`src/rtl/fetch_unit_pkg.sv`:
```
// rtl/fetch_unit_pkg.sv - shared fetch-stage types and constants
package fetch_unit_pkg;

  typedef enum logic [1:0] {
    ISSUE   = 2'd0,
    WAIT    = 2'd1,
    DISCARD = 2'd2,
    HOLD    = 2'd3
  } fetch_state_t;

  localparam int          INSTR_BYTES = 4;
  localparam logic [31:0] NOP_INSTR   = 32'h0000_0013;

endpackage

```
`src/rtl/fetch_pc_reg.sv`:
```
// rtl/fetch_pc_reg.sv - program counter with aligned load, increment and hold
module fetch_pc_reg
  import fetch_unit_pkg::*;
#(
  parameter int                    ADDR_WIDTH = 32,
  parameter logic [ADDR_WIDTH-1:0] RESET_PC   = '0
) (
  input  logic                  clk,
  input  logic                  rst,
  input  logic                  load,
  input  logic                  inc,
  input  logic [ADDR_WIDTH-1:0] target,
  output logic [ADDR_WIDTH-1:0] pc,
  output logic [ADDR_WIDTH-1:0] pc_plus4
);

  assign pc_plus4 = pc + ADDR_WIDTH'(INSTR_BYTES);

  // load beats inc so a redirect never coincides with a sequential advance
  always_ff @(posedge clk or posedge rst) begin
    if (rst) begin
      pc <= RESET_PC;
    end else if (load) begin
      pc <= {target[ADDR_WIDTH-1:2], 2'b00};
    end else if (inc) begin
      pc <= pc_plus4;
    end
  end

endmodule

```
`src/rtl/fetch_unit.sv`:
```
// rtl/fetch_unit.sv - instruction fetch: single outstanding imem read, one-entry buffer
module fetch_unit
  import fetch_unit_pkg::*;
#(
  parameter int                    ADDR_WIDTH  = 32,
  parameter int                    INSTR_WIDTH = 32,
  parameter logic [ADDR_WIDTH-1:0] RESET_PC    = '0
) (
  input  logic                   clk,
  input  logic                   rst,
  input  logic                   redirect_i,
  input  logic [ADDR_WIDTH-1:0]  PCTarget_i,
  output logic                   imem_req_o,
  output logic [ADDR_WIDTH-1:0]  imem_addr_o,
  input  logic                   imem_rvalid_i,
  input  logic [INSTR_WIDTH-1:0] imem_rdata_i,
  output logic [INSTR_WIDTH-1:0] instr_o,
  output logic [ADDR_WIDTH-1:0]  pc_o,
  output logic [ADDR_WIDTH-1:0]  pcplus4_o,
  output logic                   instr_valid_o,
  input  logic                   instr_ready_i
);

  fetch_state_t           state;
  logic [INSTR_WIDTH-1:0] instr_q;
  logic [ADDR_WIDTH-1:0]  pc;
  logic [ADDR_WIDTH-1:0]  pc_plus4;

  fetch_pc_reg #(
    .ADDR_WIDTH (ADDR_WIDTH),
    .RESET_PC   (RESET_PC)
  ) u_pc (
    .clk      (clk),
    .rst      (rst),
    .load     (redirect_i),
    .inc      ((state == HOLD) && instr_ready_i),
    .target   (PCTarget_i),
    .pc       (pc),
    .pc_plus4 (pc_plus4)
  );

  // reset shares the ISSUE encoding, so the request is gated until rst drops
  assign imem_req_o    = (state == ISSUE) && !rst;
  assign imem_addr_o   = pc;
  assign pc_o          = pc;
  assign pcplus4_o     = pc_plus4;
  assign instr_o       = instr_q;
  assign instr_valid_o = (state == HOLD);

  always_ff @(posedge clk or posedge rst) begin
    if (rst) begin
      state   <= ISSUE;
      instr_q <= '0;
    end else begin
      case (state)
        ISSUE:   state <= redirect_i ? DISCARD : WAIT;
        WAIT: begin
          if (redirect_i) begin
            state <= imem_rvalid_i ? ISSUE : DISCARD;
          end else if (imem_rvalid_i) begin
            instr_q <= imem_rdata_i;
            state   <= HOLD;
          end
        end
        // the stale response still has to drain before a new request goes out
        DISCARD: if (imem_rvalid_i) state <= ISSUE;
        HOLD:    if (redirect_i || instr_ready_i) state <= ISSUE;
        default: state <= ISSUE;
      endcase
    end
  end

endmodule

```
`config.mk`:
```
export PLATFORM = ihp-sg13g2
export DESIGN_NAME = fetch_unit
export DESIGN_NICKNAME = d
export VERILOG_FILES = /design/src/rtl/fetch_unit_pkg.sv /design/src/rtl/fetch_pc_reg.sv /design/src/rtl/fetch_unit.sv
export SDC_FILE = /design/constraint.sdc
export NUM_CORES = 1
export LEC_CHECK = 0
export ABC_AREA = 1
export BUFFER_PORTS_ARGS = -buffer_cell sg13g2_buf_1
export CORE_MARGIN = 20
export CORE_UTILIZATION = 50
export DETAILED_ROUTE_END_ITERATION = 6
export GPL_TIMING_DRIVEN = 0
export PLACE_DENSITY = 0.88
export RECOVER_POWER = 50
export SYNTH_ARGS = -nofsm -noshare
export SYNTH_HDL_FRONTEND = slang
export SYNTH_SLANG_ARGS = --single-unit
```
`constraint.sdc`:
```
create_clock -name clk -period 9.6 [get_ports clk]
set_clock_uncertainty 0.05 [all_clocks]
set_input_delay 2.4 -clock clk [delete_from_list [all_inputs] [get_ports clk]]
set_output_delay 2.4 -clock clk [all_outputs]
set_load 0.01 [all_outputs]
```
# Yosys cells after proc, flatten, opt, wreduce, memory -nomap -nowiden

Index checks and enable logic that the tools add are counted.

Input bits: 69
Register bits after elaboration: 66
Logic and storage cells: 28

Bitwise gates (word level): 1
Eq/ne operators: 6
Muxes and demuxes: 9
Add/subtract/negate cells: 1
Reduce and logical (&&, ||, !) cells: 8

Operator list:

| cell                    | number |
|---|---|
| $mux W32                | 2 |
| $add A32 B3 Y32 const B | 1 |
| $mux W2                 | 6 |
| $pmux W2 S4             | 1 |
| $reduce_and A3 Y1       | 2 |
| $eq A2 B2 Y1 const B    | 2 |
| $ne A3 B3 Y1 const B    | 1 |
| $eq A2 B1 Y1 const B    | 1 |
| $logic_and A1 B1 Y1     | 2 |
| $logic_not A2 Y1        | 1 |
| $ne A2 B1 Y1 const B    | 1 |
| $ne A2 B2 Y1 const B    | 1 |
| $reduce_bool A2 Y1      | 1 |
| $logic_not A1 Y1        | 1 |
| $logic_or A1 B1 Y1      | 1 |
| $not A1 Y1              | 1 |

# Depth between registers and ports, before layout

Gate-level depths: netlist of the first run.

Depth in word-level cells: 4
Depth in mapped cells: 15
Depth with buffers taken out: 15

# Hierarchy

From an unflattened synthesis of the first run, not the netlist that was laid out.

Cell total of the unflattened synthesis: 351
Area, all modules: 5957.4 µm²

By module, submodules not included:

| module       | times used | cells an instance | area an instance (µm²) | sequential area each (µm²) |
|---|---|---|---|---|
| fetch_pc_reg | 1          | 226               | 3208.6                 | 1469.7 |
| fetch_unit   | 1          | 125               | 2748.8                 | 1665.6 |

# Worst setup path after synthesis of the first run

No wires, ideal clock.

Path kind: input to output
Start point: in rst
End point: out imem_req_o
Data required time: 7.150 ns
Cell stages on the path: 1
Path buffers: 0
Path slack: 4.662 ns
Arrival time: 2.488 ns
Cell sequence: nor2_1

Word-level cells in the longest chain between the ends: 2

Ends and longest elaborated chain:

| element                           | RTL line         | source |
|---|---|---|
| start, declared                   | fetch_unit.sv:10 | `input logic rst,` |
| $logic_not A1 Y1 (no source line) | --               |  |
| $logic_and A1 B1 Y1               | fetch_unit.sv:43 | `assign imem_req_o = (state == ISSUE) && !rst;` |
| end, declared                     | fetch_unit.sv:13 | `output logic imem_req_o,` |

Every way passes these cells.

# Worst setup path in the final report of the first run

Start point: reg u_pc.pc[2]
End point: out pcplus4_o[31]

Word-level cells in the longest chain between the ends: 1

Ends and longest elaborated chain:

| element                | RTL line           | source |
|---|---|---|
| start, declared        | fetch_pc_reg.sv:13 | `output logic [ADDR_WIDTH-1:0] pc,` |
| start signal, assigned | fetch_pc_reg.sv:24 | `pc <= {target[ADDR_WIDTH-1:2], 2'b00};` |
| start signal, assigned | fetch_pc_reg.sv:26 | `pc <= pc_plus4;` |
| $add A32 B3 Y32        | fetch_pc_reg.sv:17 | `assign pc_plus4 = pc + ADDR_WIDTH'(INSTR_BYTES);` |
| end, declared          | fetch_unit.sv:19   | `output logic [ADDR_WIDTH-1:0] pcplus4_o,` |

Every way passes these cells.

==> results of run 1 <==
==> logic make-up (layout without fill, tap and decap cells) <==
kind of cell | count (synthesis) | count (layout) | share of synthesized area [%]
flip-flops | 64 | 64 | 53.2
XOR/XNOR | 13 | 13 | 3.20
buffers and inverters | 103 | 331 | 11.3
AND/OR/NAND/NOR | 78 | 78 | 11.5
AO/OA/AOI/OAI | 64 | 64 | 10.8
multiplexers | 32 | 32 | 9.86
other | 1 | 6 | 0.123
==> registers in the layout, indices dropped and copies added (netlist names) <==
signal,count
instr_o,32
u_pc.pc,30
state,2
==> worst max-delay path by stage <==
stage	from	to	slack (ns)
after floorplan	rst	imem_req_o	4.66
after global placement	u_pc.pc[2]	pcplus4_o[31]	4.24
after detailed placement	u_pc.pc[2]	pcplus4_o[31]	4.12
after CTS	u_pc.pc[2]	pcplus4_o[31]	3.74
after global routing	u_pc.pc[2]	pcplus4_o[31]	3.34
final	u_pc.pc[2]	pcplus4_o[31]	3.77
==> cells in the mapped netlist <==
master	count	area, µm²
nor2_1	22	160
buf_1	47	341
nand2b_2	1	14.5
buf_4	1	14.5
nand2b_1	3	27.2
nor2b_1	4	36.3
xnor2_1	9	131
a22oi_1	29	315
dlygate4sd1_1	1	14.5
mux2_1	32	581
and2_1	3	27.2
nand2_1	24	174
nor3_2	5	81.6
inv_1	54	294
nand4_1	5	54.4
a21o_1	1	12.7
tielo	1	7.26
nor3_1	2	18.1
xor2_1	4	58.1
dfrbpq_1	64	3140
o21ai_1	28	254
nand3_1	8	72.6
a21oi_1	6	54.4
or2_2	1	10.9
==> metrics by stage <==
step | util, % | setup WS (ns) | area [µm²] | total power [µW]
floorplan | - | 4.66 | 5930 | 640
global placement | 63.8 | 4.24 | 7300 | 739
detailed placement | 65.2 | 4.12 | 7460 | 752
CTS | 68.7 | 3.74 | 7850 | 952
global route | 68.7 | 3.34 | 7850 | 988
finish | 68.7 | 3.77 | 7850 | 945
==> report_power, final <==
| part | internal [µW] | switching [µW] |
|---|---|---|
| registers | 479 | 40.1 |
| logic | 105 | 125 |
| clock network | 125 | 69.9 |
==> area by class of cell <==
class	instances	area share, %
clock buffers	17	4.99
plain buffers	49	4.72
multi-input cells	187	26.5
tie cells	6	0.555
inverters	54	3.74
flip-flops and latches	64	39.9
repair buffers	211	19.5
==> per-layer routing <==
| layer | global-route usage, % | vias to the layer above | share of wire (%) |
|---|---|---|---|
| Metal1 | - | 1656 | - |
| Metal2 | 25.9 | 1453 | 52 |
| Metal3 | 15.2 | 84 | 45 |
| Metal4 | 0 | 0 | 2.7 |
| Metal5 | 0 | - | 0 |
==> worst max-delay path: cells and delay by family (launching register included) <==
kind | cells | cell delay (ns)
buf+inv | 1 | 0.09
flops | 1 | 0.27
simple gates | 13 | 2.70
==> flow_metrics.tcl, run 1 <==
set metrics [dict create \
    ys_seq_area_share_pct 53.2 \
    fp.dieW_um 149 \
    layout_common_cells "buf_1, dfrbpq_1, inv_1, mux2_1, a22oi_1" \
    final-seq-area_mm2 0.00314 \
    crit_fanout 7 \
    finalHoldViolCount 0 \
    crit_type "reg -> out" \
    cpMostUsedCell "nor3_2" \
    core_mm2 0.0114 \
    row_count 28 \
    routed_wirelength_um 15900 \
    htree_levels 4 \
    grt_max_degree 17 \
    netlist_area_mm2 0.00589 \
    dp_hpwl_um 13200 \
    drive_gt1_share_pct 4.08 \
    cts_made_buffers 17 \
    peakVddDrop_uv 2010 \
    firstDrtPassIters 4 \
    drc_errors 0 \
    crit_path_start_kind "register" \
    status "complete, but fails checks" \
    rr_worst_depth 14 \
    worstPathCellList "nand3_1 -> nor3_2 -> nand4_1 -> nor3_2 -> nand4_1 -> nor3_2 -> nand4_1 -> nor3_2 -> nand4_1 -> nor3_2 -> nand3_1 -> nand2b_2 -> and2_1 -> buf_1" \
    cts_hold_buf 0 \
    n_fill_cell 528 \
    holdWs_ns 0.269 \
    grt_pass1_vias 3269 \
    violations "fanout limit" \
    multi_input_area_mm2 0.00208 \
    cts_tree "built" \
    worstReg2RegStart "u_pc.pc[2]" \
    final_net_count 659 \
    whs_endpoint "instr_o[23]" \
    maxSlewHeadroom_pct 88.8 \
    final_common_cell "buf_1" \
    yosys_warnings 1 \
    gp_congestion 0.601 \
    synth.avg_cell_area_um2 16.6 \
    initialDrtViolationCount 250 \
    fin_crit_sh_pct 60.7 \
    r2r_end "u_pc.pc[31]" \
    placedCellCount 571 \
    crit_path_end_kind "primary output" \
    vias_per_cell 5.43 \
    antenna_found_initial 0 \
    syn_inst 355 \
    dieArea_mm2 0.0221 \
    fmax_mhz 172 \
    required_ns 7.15 \
    post_cts_resized 0 \
    finalSetupViolCount 0 \
    critPathSlowestCell "nand4_1" \
    worst_pin_slew_ns 0.281 \
    drv_fanout 1 \
    synthDistinctLibCells 24 \
    arrival_ns 3.38 \
    min_period_ns 5.83 \
    wl_per_cell_um 27.0 \
    grt_pass1_wl_um 23900 \
    grt_usage_pct 9.95 \
    clock_path_buffers 2 \
    clkSinkCount 64 \
    io_buffers 189 \
    p_leak_uw 0.277 \
    layout.cells.non_filler 588 \
    clkTransAtPathRegs_ns 0.03 \
    dr_total_vias 3193 \
    antenna_cells 0 \
    cts_root_buffer "buf_4" \
    hold_class "reg -> reg" \
    reg2reg_slack_ns 6.45 \
    fin_tns_setup_ns 0 \
    post_cts.repair.setup_buffers 0 \
    maxCapViolCount 0 \
    overflow 0 \
    die-height_um 149 \
    ant_nets 0 \
    pin_count 199 \
    rsz0062_at_grt "false" \
    worstHoldStart "instr_o[23]" \
    clock_latency_ns 0.32 \
    tapCellCount 0 \
    holdPathStages 1 \
    power-per-cell-area_mw_per_mm2 120 \
    maxSlewViolCount 0 \
    wl_metal3_um 7180 \
    initial_utilization_pct 51.5 \
    wl_metal2_um 8250 \
    wl_metal4_um 432 \
    cpPeakStageDelay_ns 0.30 \
    yosys_register_bits 64 \
    synthToLayoutAreaGrowth_pct 33.3 \
]
Power figures use the tool's default switching activity.
==> inputs of run 2 (changes only) <==
--- a/config.mk
+++ b/config.mk
@@ -8,10 +8,10 @@
 export ABC_AREA = 1
 export BUFFER_PORTS_ARGS = -buffer_cell sg13g2_buf_1
 export CORE_MARGIN = 20
-export CORE_UTILIZATION = 50
+export CORE_UTILIZATION = 42
 export DETAILED_ROUTE_END_ITERATION = 6
 export GPL_TIMING_DRIVEN = 0
-export PLACE_DENSITY = 0.88
+export PLACE_DENSITY = 0.78
 export RECOVER_POWER = 50
 export SYNTH_ARGS = -nofsm -noshare
 export SYNTH_HDL_FRONTEND = slang
==> constraint.sdc (replaced) <==
create_clock -name clk -period 4.7 [get_ports clk]
set_clock_uncertainty 0.05 [all_clocks]
set_input_delay 1.175 -clock clk [delete_from_list [all_inputs] [get_ports clk]]
set_output_delay 1.175 -clock clk [all_outputs]
set_load 0.01 [all_outputs]
==> run 2 against run 1 <==
  * The flow still finishes with violations (fanout limit)
  * Routed wire length down 1.5%
  * First-iteration DRC count decreased by 64%
  * Die area up 14%
  * Cell area increased by 0.65%
  * Clock power rose by 110%
  * Sequential cell count did not move
  * Count of clock-buffer cells in the layout is the same
  * Sequential power is 100% higher
  * Utilization decreased by 9.7 points
  * Cell count up 0.85%
  * Register-to-register slack worse by 4.7 ns
  * Setup slack worse by 3.4 ns
==> flow_metrics.tcl, run 2 (same netlist as run 1, synthesis figures left out) <==
set metrics [dict create \
    reg2reg_slack_ns 1.79 \
    largest_reg_flops 32 \
    grt_pass1_vias 3339 \
    pin_count 199 \
    total_power_uw 1920 \
    clockPowerShare_pct 20.8 \
    row_count 30 \
    cpPeakStageDelay_ns 0.26 \
    final_common_cell "buf_1" \
    dp_hpwl_um 13200 \
    antenna_found_initial 0 \
    worstHoldStart "instr_o[12]" \
    arrival_ns 3.14 \
    dr_total_vias 3082 \
    firstDrtPassIters 4 \
    initialDrtViolationCount 90 \
    r2r_end "u_pc.pc[31]" \
    combinationalPowerShare_pct 24.3 \
    fmax_mhz 229 \
    grt_max_degree 17 \
    crit_fanout 7 \
    clkSinkCount 64 \
    die-height_um 158 \
    required_ns 3.47 \
    antenna_cells 0 \
    vias_per_cell 5.20 \
    crit_path_end_kind "primary output" \
    drive_gt1_share_pct 4.38 \
    fp.dieW_um 158 \
    cts_hold_buf 0 \
    ant_nets 0 \
    p_int_uw 1450 \
    io_buffers 189 \
    seq_power_share_pct 54.9 \
    p_sw_uw 474 \
    final_net_count 664 \
    holdPathStages 1 \
    rsz0062_at_grt "false" \
    cpMostUsedCell "nor3_2" \
    status "complete, but fails checks" \
    finalSetupViolCount 0 \
    layout_common_cells "buf_1, dfrbpq_1, inv_1, mux2_1, a22oi_1" \
    cts_root_buffer "buf_4" \
    maxCapViolCount 0 \
    tapCellCount 0 \
    rr_worst_depth 16 \
    gp_congestion 0.615 \
    htree_levels 4 \
    clock_path_buffers 2 \
    grt_usage_pct 8.47 \
    finalHoldViolCount 0 \
    post_cts.repair.setup_buffers 0 \
    violations "fanout limit" \
    crit_path_start_kind "register" \
    clkTransAtPathRegs_ns 0.03 \
    min_period_ns 4.36 \
    worstPathCellList "nand3_1 -> buf_4 -> nor3_2 -> nand4_1 -> nor3_2 -> nand4_1 -> nor3_2 -> nand4_1 -> nor3_2 -> nand4_1 -> buf_4 -> nor3_2 -> nand3_1 -> nand2b_2 -> and2_1 -> buf_1" \
    cts_made_buffers 17 \
    placed_cell_area_mm2 0.00746 \
    core_mm2 0.0134 \
    post_cts_resized 0 \
    wl_per_cell_um 26.3 \
    worst_pin_slew_ns 0.269 \
    fin_crit_sh_pct 92.9 \
    initial_utilization_pct 44.0 \
    peakVddDrop_uv 2940 \
    worstReg2RegStart "u_pc.pc[2]" \
    grt_pass1_wl_um 23900 \
    whs_endpoint "instr_o[12]" \
    crit_type "reg -> out" \
    critPathSlowestCell "dfrbpq_1" \
    maxSlewViolCount 0 \
    p_leak_uw 0.392 \
    maxSlewHeadroom_pct 89.3 \
    drv_fanout 1 \
    cts_tree "built" \
    routed_wirelength_um 15600 \
    fin_tns_setup_ns 0 \
    clock_latency_ns 0.33 \
    drc_errors 0 \
    overflow 0 \
    dieArea_mm2 0.0251 \
    final_area_mm2 0.00790 \
    swShare_pct 24.6 \
    hold_class "reg -> reg" \
    synthToLayoutAreaGrowth_pct 34.1 \
    power-per-cell-area_mw_per_mm2 244 \
]
[run 2: cell count changes in the layout (fill, tap and decap cells not counted), sizes merged]
cell and delta:
buf +5
[run 2: worst max-delay path by stage]
stage               start            end  cells past startpoint
2_1_floorplan  u_pc.pc[2]  pcplus4_o[31]                     13
3_3_place_gp   u_pc.pc[2]  pcplus4_o[31]                     14
3_5_place_dp   u_pc.pc[2]  pcplus4_o[31]                     14
4_1_cts        u_pc.pc[2]  pcplus4_o[31]                     14
5_1_grt        u_pc.pc[3]  pcplus4_o[31]                     16
6_report       u_pc.pc[2]  pcplus4_o[31]                     16
[run 2: metal layers]
layer	up-vias	routed length [µm]	track usage, %
Metal5	-	0	0
Metal4	0	158	0
Metal3	44	7510	14.4
Metal2	1379	7950	20.1
Metal1	1659	-	-
[run 2: power groups by stage]
| stage | logic (µW) | clock network [µW] | registers [µW] |
|---|---|---|---|
| 6_report | 468 | 400 | 1060 |
| 5_1_grt | 517 | 427 | 1070 |
| 4_1_cts | 475 | 407 | 1060 |
| 3_5_place_dp | 470 | 0 | 1060 |
| 3_3_place_gp | 457 | 0 | 1060 |
| 2_1_floorplan | 220 | 0 | 1090 |
[run 2: final cells by class]
cell class	instances	area (µm²)
flip-flops and latches	64	3140
inverters	54	294
repair buffers	216	1580
tie cells	6	43.5
plain buffers	49	370
fillers	716	5490
multi-input cells	187	2080
clock buffers	17	392
[run 2: worst max-delay path: cells and delay by family, from the launching register on]
family	cells	cell delay, ns
buffers and inverters	3	0.31
and+or+nand+nor	13	2.23
DFF	1	0.26
[run 2: through the flow]
| step | std cells | hold slack, ns | worst slack [ns] | util [%] |
|---|---|---|---|---|
| final | 593 | 0.265 | 0.336 | 59.0 |
| after global routing | 593 | 0.282 | 0.0265 | 59.0 |
| after CTS | 589 | 0.270 | 0.0182 | 58.7 |
| after detailed placement | 572 | 0.259 | 0.383 | 55.7 |
| after global placement | 549 | 0.257 | 0.519 | 54.5 |
| after floorplan | 360 | 0.265 | 1.12 | - |
==> inputs of run 3 (changes only) <==
--- a/config.mk
+++ b/config.mk
@@ -5,13 +5,12 @@
 export SDC_FILE = /design/constraint.sdc
 export NUM_CORES = 1
 export LEC_CHECK = 0
-export ABC_AREA = 1
 export BUFFER_PORTS_ARGS = -buffer_cell sg13g2_buf_1
 export CORE_MARGIN = 20
-export CORE_UTILIZATION = 42
+export CORE_UTILIZATION = 45
 export DETAILED_ROUTE_END_ITERATION = 6
 export GPL_TIMING_DRIVEN = 0
-export PLACE_DENSITY = 0.78
+export PLACE_DENSITY = 0.79
 export RECOVER_POWER = 50
 export SYNTH_ARGS = -nofsm -noshare
 export SYNTH_HDL_FRONTEND = slang
==> run 3 against run 2 <==
  * The run still ends with fanout limit unresolved
  * Critical path type unchanged
  * Sequential power decreased by 4%
  * First-iteration DRC count increased to 2.9 times the previous value
  * Highest routed layer unchanged
  * Cell area increased by 17%
  * Clock power is 3% higher
  * Total power shrank 2.3%
  * Non-clock buffer count grew 41
  * Die area is 11% higher
  * Register-to-register slack better by 1.1 ns
  * Sequential share of layout area shrank 5.8 points
  * Critical path depth shrank 7
  * Routed wire length is 29% higher
  * Largest cell class is now multi-input gates
  * Combinational power decreased by 4.3%
==> flow_metrics.tcl, run 3 <==
set metrics [dict create \
    maxCapViolCount 0 \
    peakVddDrop_uv 3480 \
    vias_per_cell 5.86 \
    io_buffers 190 \
    ant_nets 0 \
    gp_congestion 0.640 \
    final_net_count 766 \
    wl_per_cell_um 29.0 \
    status "complete, but fails checks" \
    arrival_ns 1.90 \
    cts_root_buffer "buf_4" \
    maxSlewViolCount 0 \
    crit_type "reg -> out" \
    swShare_pct 24.2 \
    maxSlewHeadroom_pct 88.3 \
    synthTopCellsByCount "dfrbpq_1, buf_1, nand3_1" \
    post_cts_resized 0 \
    dp_hpwl_um 16400 \
    post_cts.repair.setup_buffers 0 \
    crit_path_start_kind "register" \
    p_int_uw 1420 \
    min_period_ns 3.13 \
    syn_inst 450 \
    cts_made_buffers 17 \
    core_mm2 0.0153 \
    htree_levels 4 \
    cts_hold_buf 0 \
    critPathSlowestCell "nor4_2" \
    setup_slack_ns 1.57 \
    largest_reg_flops 32 \
    seq_power_share_pct 54.3 \
    dieArea_mm2 0.0278 \
    cts_tree "built" \
    cpMostUsedCell "buf_1" \
    fp.dieW_um 167 \
    p_leak_uw 0.426 \
    antenna_found_initial 0 \
    layout_common_cells "buf_1, dfrbpq_1, nand3_1, mux2_1" \
    synthToLayoutAreaGrowth_pct 28.0 \
    yosys.area.top_type "dfrbpq_1" \
    violations "fanout limit" \
    grt_pass1_wl_um 30000 \
    finalSetupViolCount 0 \
    synth.avg_cell_area_um2 16.0 \
    row_count 32 \
    hold_class "reg -> reg" \
    synth_top_area_share_pct 43.4 \
    synthDistinctLibCells 32 \
    clockPowerShare_pct 21.9 \
    crit_fanout 8 \
    drive_gt1_share_pct 6.91 \
    rsz0062_at_grt "false" \
    worstPathCellList "buf_1 -> nand4_1 -> buf_4 -> nor4_2 -> buf_8 -> buf_1 -> nand3_1 -> xnor2_1 -> buf_1" \
    tapCellCount 0 \
    drc_errors 0 \
    clock_path_buffers 2 \
    fin_crit_sh_pct 66.5 \
    firstDrtPassIters 5 \
    clkTransAtPathRegs_ns 0.03 \
    grt_usage_pct 9.62 \
    crit_path_end_kind "primary output" \
    yosys_register_bits 64 \
    drv_fanout 1 \
    combinationalPowerShare_pct 23.8 \
    initial_utilization_pct 47.3 \
    yosys_warnings 1 \
    finalHoldViolCount 0 \
    netlist_area_mm2 0.00722 \
    crit_family "buffers and inverters" \
    synth_most_common_cell "dfrbpq_1" \
    die-height_um 167 \
    reg2reg_slack_ns 2.91 \
    grt_pass1_vias 4113 \
    clock_latency_ns 0.33 \
    crit_buf_inv 5 \
    initialDrtViolationCount 264 \
    dr_total_vias 4073 \
    p_sw_uw 455 \
    place_worst_setup_slack_ns 1.97 \
    final_common_cell "buf_1" \
    antenna_cells 0 \
    fmax_mhz 320 \
    pin_count 199 \
    ys_seq_area_share_pct 43.4 \
    overflow 0 \
    clkSinkCount 64 \
    synth-main-ff-cell "dfrbpq_1" \
    routed_wirelength_um 20200 \
    cpPeakStageDelay_ns 0.26 \
    fin_tns_setup_ns 0 \
    grt_max_degree 17 \
    required_ns 3.47 \
    power-per-cell-area_mw_per_mm2 203 \
    synth_area_leaders "dfrbpq_1, mux2_1, xnor2_1, buf_1, nand3_1" \
    worst_pin_slew_ns 0.294 \
    post-route-util_pct 60.6 \
]
[run 3: changes by cell type after synthesis, moves of 9 or more]
cell     delta
a22oi_1    -20
xnor2_1    +21
nor3_1     +18
nand4_1    +13
inv_1      -46
nor2b_1     +9
buf_2      +17
nand3_1    +31
[run 3: routing by layer]
metal	up-vias	GRT usage (%)	wire, µm
Metal5	-	0	0
Metal2	1861	23.2	9740
Metal1	2049	-	-
Metal4	0	0.371	1040
Metal3	163	15.8	9410
[run 3: power by group through the flow]
stage	logic, µW	registers, µW	clock network (µW)
2_1_floorplan	221	1050	0
3_3_place_gp	438	1020	0
3_5_place_dp	452	1030	0
4_1_cts	459	1020	417
5_1_grt	492	1040	439
6_report	448	1020	412
[run 3: metrics by stage]
stage	cell area (µm²)	std cells	hold WS [ns]	total power, µW
after detailed placement	8880	678	0.257	1480
after global routing	9250	695	0.279	1970
after CTS	9270	695	0.266	1900
after global placement	8640	645	0.258	1460
final	9250	695	0.267	1880
after floorplan	7260	455	0.275	1270
[run 3: worst paths after layout]
kind | endpoint | start | cells after the start
setup / recovery | pcplus4_o[30] | u_pc.pc[15] | 9
hold / removal | instr_o[16] | instr_o[16] | 1
setup reg to reg | u_pc.pc[30] | u_pc.pc[15] | 10
hold reg to reg | instr_o[16] | instr_o[16] | 1
max in group asynchronous | instr_o[23] | rst | 6
min in group asynchronous | u_pc.pc[18] | rst | 3
[run 3: layout make-up]
| class | instances | area, µm² |
|---|---|---|
| fillers | 838 | 6020 |
| inverters | 8 | 43.5 |
| clock buffers | 17 | 392 |
| repair buffers | 223 | 1620 |
| tie cells | 6 | 43.5 |
| plain buffers | 83 | 769 |
| multi-input cells | 294 | 3240 |
| flip-flops and latches | 64 | 3140 |
[run 3: cells by family (layout without fill, tap and decap cells)]
logic type / Yosys count / count (layout) / synth area share (%)
compound gates: 47 / 47 / 6.20
xor+xnor: 41 / 41 / 8.24
buf+inv: 91 / 331 / 11.6
flops: 64 / 64 / 43.4
mux: 32 / 32 / 8.04
other cells: 1 / 6 / 0.101
simple gates: 174 / 174 / 22.4
